[src/rtl/serial_subtractor_8bit.sv]
// Bit-serial 8-bit subtractor d = a - b, LSB first, with one borrow flip-flop.
// Reports borrow, zero and signed-overflow flags under a start/ready/done handshake.
module serial_subtractor_8bit (
  input  logic       clk,
  input  logic       rst,
  input  logic       start,
  input  logic [7:0] a,
  input  logic [7:0] b,
  output logic       ready,
  output logic       busy,
  output logic       done,
  output logic [7:0] d,
  output logic       borrow,
  output logic       zero,
  output logic       overflow,
  output logic [1:0] dbg_state
);

  // Handshake: start is taken on a rising edge where start=1 and ready=1.
  // done is a one-cycle pulse; d and the flags stay valid until the next done.
  typedef enum logic [1:0] {
    S_IDLE  = 2'd0,
    S_SHIFT = 2'd1,
    S_DONE  = 2'd2
  } state_t;

  state_t     state_q, state_d;
  logic [7:0] areg_q, breg_q, res_q;
  logic [2:0] cnt_q;
  logic       br_q;
  logic       a7_q, b7_q;
  logic [7:0] d_q;
  logic       borrow_q, zero_q, ovf_q;

  logic       a0, b0, diff_bit, br_d;
  logic [7:0] res_d;

  assign a0       = areg_q[0];
  assign b0       = breg_q[0];
  assign diff_bit = a0 ^ b0 ^ br_q;
  assign br_d     = (~a0 & b0) | (~(a0 ^ b0) & br_q);
  assign res_d    = {diff_bit, res_q[7:1]};

  always_ff @(posedge clk) begin
    if (rst) state_q <= S_IDLE;
    else     state_q <= state_d;
  end

  always_comb begin
    state_d = state_q;
    case (state_q)
      S_IDLE:  if (start) state_d = S_SHIFT;
      S_SHIFT: if (cnt_q == 3'd7) state_d = S_DONE;
      S_DONE:  state_d = S_IDLE;
      default: state_d = S_IDLE;
    endcase
  end

  always_comb begin
    ready = 1'b0;
    busy  = 1'b0;
    done  = 1'b0;
    case (state_q)
      S_IDLE:  ready = 1'b1;
      S_SHIFT: busy  = 1'b1;
      S_DONE:  done  = 1'b1;
      default: ready = 1'b0;
    endcase
  end

  always_ff @(posedge clk) begin
    if (rst) begin
      areg_q   <= 8'h00;
      breg_q   <= 8'h00;
      res_q    <= 8'h00;
      cnt_q    <= 3'd0;
      br_q     <= 1'b0;
      a7_q     <= 1'b0;
      b7_q     <= 1'b0;
      d_q      <= 8'h00;
      borrow_q <= 1'b0;
      zero_q   <= 1'b0;
      ovf_q    <= 1'b0;
    end else begin
      case (state_q)
        S_IDLE: begin
          if (start) begin
            areg_q <= a;
            breg_q <= b;
            br_q   <= 1'b0;
            cnt_q  <= 3'd0;
            a7_q   <= a[7];
            b7_q   <= b[7];
          end
        end
        S_SHIFT: begin
          areg_q <= {1'b0, areg_q[7:1]};
          breg_q <= {1'b0, breg_q[7:1]};
          res_q  <= res_d;
          br_q   <= br_d;
          cnt_q  <= cnt_q + 3'd1;
          // Last bit: publish the result on the same edge that enters DONE.
          if (cnt_q == 3'd7) begin
            d_q      <= res_d;
            borrow_q <= br_d;
            zero_q   <= (res_d == 8'h00);
            ovf_q    <= (a7_q != b7_q) && (res_d[7] != a7_q);
          end
        end
        default: ;
      endcase
    end
  end

  assign d         = d_q;
  assign borrow    = borrow_q;
  assign zero      = zero_q;
  assign overflow  = ovf_q;
  assign dbg_state = state_q;

endmodule

[config.mk]
export PLATFORM = asap7
export DESIGN_NAME = serial_subtractor_8bit
export DESIGN_NICKNAME = d
export VERILOG_FILES = /design/src/rtl/serial_subtractor_8bit.sv
export SDC_FILE = /design/constraint.sdc
export NUM_CORES = 1
export LEC_CHECK = 0
export BUFFER_PORTS_ARGS = -buffer_cell BUFx2_ASAP7_75t_R
export CAP_MARGIN = 20
export CORE_MARGIN = 1
export CORE_UTILIZATION = 48
export CORNER = TC
export DETAILED_ROUTE_END_ITERATION = 16
export HOLD_SLACK_MARGIN = 10.0
export MAX_ROUTING_LAYER = M5
export PLACE_DENSITY = 0.74
export SETUP_SLACK_MARGIN = 5.0
export SLEW_MARGIN = 20
export SYNTH_ARGS = -nofsm -noshare
export SYNTH_HDL_FRONTEND = slang
export SYNTH_SLANG_ARGS = --single-unit
[constraint.sdc]
# times in ps, capacitances in fF
create_clock -name clk -period 234 [get_ports clk]
set_input_delay 46.8 -clock clk [delete_from_list [all_inputs] [get_ports clk]]
set_output_delay 46.8 -clock clk [all_outputs]
set_load 1 [all_outputs]
# == Word level (Yosys, flattened, before mapping) ==
# Index checks and enable logic that the tools add are counted.
# word_totals
memories,0
rom_bits,0
ramBits,0
ff_bits,43
latch_bits,0
# op_classes
n_mux,14
n_mul,0
n_lt_le_gt_ge,0
bitwise,7
reduce_logical,8
addsub,1
n_shift,0
n_eq_ne,7
div,0
# ops
cell,count
$pmux W8 S2,2
$mux W8,2
$logic_not A8 Y1,1
$reduce_and A2 Y1,4
$pmux W3 S2,1
$mux W1,4
$mux W2,2
$ne A2 B2 Y1 const B,2
$pmux W2 S2,1
$add A3 B1 Y3 const B,1
$eq A3 B3 Y1 const B,1
$mux W3,1
$and A1 B1 Y1,2
$eq A2 B1 Y1 const B,1
$eq A2 B2 Y1 const B,1
$logic_not A2 Y1,1
$ne A1 B1 Y1,2
$not A1 Y1,2
$pmux W1 S2,1
$reduce_bool A2 Y1,1
$xor A1 B1 Y1,2
$logic_and A1 B1 Y1,1
$or A1 B1 Y1,1

# == Logic depth before layout (Yosys ltp) ==
# depth
ltp_word,5
depth_mapped,6
depth_no_buf,6

# == Worst setup path after synthesis ==
# No wires, ideal clock.
# synth_timing
path_kind,register to register
startpoint,reg breg_q[0]
endpoint,"reg zero_q, in the netlist zero"
period_less_slack_ps,239.4
setup_ps,20.3
required_ps,213.7
path_buffers,0
path_stages_with_launch,6
arrival_ps,219.1
path_slack_ps,-5.4
path_cell_list,DFFHQNx1 INVx1 FAx1 INVx1 AND4x1 AO32x2
# synth_via
elab_chain_len,3
# synth_rtl
item,line,rtl
"start, declared",28,"logic [7:0] areg_q, breg_q, res_q;"
"start signal, assigned",98,"breg_q <= {1'b0, breg_q[7:1]};"
$xor A1 B1 Y1 (2 in series),40,assign diff_bit = a0 ^ b0 ^ br_q;
net diff_bit,35,"logic a0, b0, diff_bit, br_d;"
$logic_not A8 Y1,106,zero_q <= (res_d == 8'h00);
"end signal, assigned",106,
"end, declared",33,"logic borrow_q, zero_q, ovf_q;"
# The timed path passes the listed nets, and every way through them passes these cells.
# A chain may end at the register's enable or synchronous reset.

# == Final worst setup path ==
# layout_timing
startpoint,"reg state_q[0], in the netlist dbg_state[0]"
endpoint,out ready
# layout_via
elab_chain_len,2
# layout_rtl
item,line,rtl
"start, declared",27,"state_t state_q, state_d;"
"start signal, assigned",46,else state_q <= state_d;
$logic_not A2 Y1,63,case (state_q)
$mux W1,63,
"end, declared",9,"output logic ready,"
# Every way passes these cells.

==> flow_metrics.env <==
export IMPL_outcome="complete, but fails checks"
export IMPL_violations="setup timing"
export IMPL_first_pass_iters=2
export IMPL_wl_um=480
export IMPL_cpMostUsedCell="BUFx6f"
export IMPL_rsz0062_at_grt="true"
export IMPL_min_path_type="in -> reg"
export IMPL_cp_startpoint="dbg_state[0]"
export IMPL_criticalPathCategory="reg -> out"
export IMPL_clkLatencyLatePin_ps=56
export IMPL_synth_ff_latch_count=42
export IMPL_ff2ff_setup_slack_ps=-2
export IMPL_hpwl_um=326
export IMPL_end_kind="output port"
export IMPL_cts_tree="done"
export IMPL_avgSynthCellArea_sq_um=0.145
export IMPL_path_clk_slew_ps=42
export IMPL_pre_cts_ws_ps=-21.7
export IMPL_grt_pass1_vias=1801
export IMPL_slew_headroom_pct=68.4
export IMPL_cts_made_buffers=5
export IMPL_htreeDepth=2
export IMPL_fp_dieH_um=9.51
export IMPL_r2r_start="dbg_state[0]"
export IMPL_drtIter0Drc=27
export IMPL_critPathRequiredTime_ps=187
export IMPL_finalSetupViolCount=5
export IMPL_cts_sinks=42
export IMPL_grt_max_degree=22
export IMPL_worstMarginPinSlew_ps=101
export IMPL_synthesis_area_sq_um=27.1
export IMPL_syn_num_nets=207
export IMPL_synthArstFlopShare_pct=0
export IMPL_cp_slowest_stage_delay_ps=62
export IMPL_layout_setup_ws_ps=-9.98
export IMPL_peakVddDrop_v=0.00302
export IMPL_grt_overflow=0
export IMPL_start_kind="flop"
export IMPL_port_buffers=34
export IMPL_cp_max_fo=4
export IMPL_drc=0
export IMPL_grtUsageTotal_pct=8.67
export IMPL_routabilityCongestion=0.556
export IMPL_final_layout_size_suffix_gt1_share_pct=47.0
export IMPL_cpMaxStageDelayCell="DFFHQNx1"
export IMPL_ys_flop_type="DFFHQNx1"
export IMPL_synth_most_common_cell="DFFHQNx1"
export IMPL_hold_violations=0
export IMPL_synth_distinct_cells=26
export IMPL_synth_cells=187
export IMPL_hold_start="b[6]"
export IMPL_timing_rr_end="overflow"
export IMPL_path_cells="BUFx3 > BUFx6f > AND2x4 > BUFx6f"
export IMPL_initial_core_util_pct=49.9
export IMPL_fin_crit_sh_pct=104
export IMPL_dpl_instance_area_sq_um=31.7
export IMPL_period_minus_slack_ps=244
export IMPL_hold_buffers=0
export IMPL_die_w_um=9.51
export IMPL_reg2reg_depth=6
export IMPL_num_antenna_cells=0
export IMPL_yosysWarnings=1
export IMPL_grt_pass1_wl_um=779
export IMPL_yosysSeqAreaShare_pct=45.2
export IMPL_synth_top_area_share_pct=45.2
export IMPL_core_area_sq_um=54.3
export IMPL_io_pins=35
export IMPL_fp_row_count=27
export IMPL_final_core_util_pct=63.6
export IMPL_routedWlPerCell_um=1.59
export IMPL_p_per_area_nw_per_um2=12100
export IMPL_maxSlewViolCount=0
export IMPL_syn2layout_area_growth_pct=27.6
export IMPL_vias=1850
export IMPL_synth_top_area_cell="DFFHQNx1"
export IMPL_clock_skew_ps=6.42
export IMPL_hold_end="breg_q[6]"
export IMPL_viasPerCell=6.15
export IMPL_cap_violations=0
export IMPL_nNetsFinal=266
export IMPL_netlist_top_cells_area="DFFHQNx1 45%, AOI221x1 9.8%, OA21x2 7.5%"
export IMPL_fmax_mhz=4100
export IMPL_synth_common_cells="42 x DFFHQNx1, 22 x INVx1, 20 x NAND2x1, 20 x OA21x2, 13 x AOI221x1"
export IMPL_cp_arrival_ps=197
export IMPL_root_buffer="BUFx2"
export IMPL_fp_dieArea_sq_um=90.5
export IMPL_cts_buffer_depth=2
export IMPL_ant_nets=0
export IMPL_timing_hold_ws_ps=12.6
export IMPL_power_leakage_nw=31.1
export IMPL_holdPathStages=3
export IMPL_finish_instance_area_sq_um=34.6
[stage by stage]
| stage | TNS, ps | total power [mW] | std cells |
|---|---|---|---|
| after global placement | -83.0 | 0.309 | 280 |
| after CTS | -25.0 | 0.413 | 298 |
| final | -30.7 | 0.417 | 301 |
| after detailed placement | -94.2 | 0.309 | 280 |
| after global routing | -55.2 | 0.425 | 301 |
| after floorplan | -7.81 | 0.294 | 187 |
[where the power goes]
group	internal (mW)	switching, mW	total, mW
sequential	0.224	0.00907	0.233
combinational	0.0412	0.0375	0.0787
clock	0.0332	0.0719	0.105
total	0.298	0.118	0.417
[worst max path at each step]
stage	endpoint	slack [ps]	cells after the start
floorplan	zero	-4	5
global placement	zero	-16	5
detailed placement	zero	-22	5
CTS	busy	-9	4
global route	busy	-14	5
finish	ready	-10	4
[layer usage]
layer  wire, um  GRT usage [%]  vias up
M7            0              -        -
M6            0              -        0
M5           19           2.02        0
M4           30           2.66       26
M3          227           12.8       70
M2          202           15.0      992
M1            -              -      762
[kinds of logic after synthesis]
logic type,synth area share [%]
AO/OA/AOI/OAI,30.1
adder cells (fa/ha/maj),0.753
buffers and inverters,8.50
flip-flops,45.2
AND/OR/NAND/NOR,15.4
[critical path: cells and delay by family, from the launching register on]
| kind | cells | cell delay (ps) |
|---|---|---|
| flip-flops | 1 | 62 |
| buffers and inverters | 3 | 61 |
| AND/OR/NAND/NOR | 1 | 19 |
[layout make-up]
class	count	area, sq um
fill	272	19.8
multi-input combinational	108	12.9
sequential	42	12.2
timing repair buffer	63	5.88
tap	54	1.57
inverter	26	1.33
clock buffer	6	0.481
clock inverter	2	0.146
[what timing repair did]
action                     in CTS  in global routing
resized for setup              15                  9
setup buffers                  10                  1
cloned                          0                  2
pin swaps                       6                  0
setup endpoints to repair      14                 27
[layout by cell type, fill, tap and decap left out, types with 3 or more instances in the layout]
cell      count
BUFx6f        7
BUFx3        21
NAND2x1      20
DFFHQNx1     42
AOI221x1     13
OA21x2       20
BUFx4f        3
INVx1        21
OR3x1         6
BUFx2        36
OA211x2       8
NAND2x2       3
INVx3         4
NOR2x1        6
OAI21x1       3
OAI22x1       9
[flip-flops by register name, summed over array words and instances (netlist names)]
register and count:
a7_q 1, areg_q 8, dbg_state 2, overflow 1, b7_q 1, res_q 7, d 8, cnt_q 3
borrow 1, br_q 1, zero 1, breg_q 8
Power figures use the tool's default switching activity.
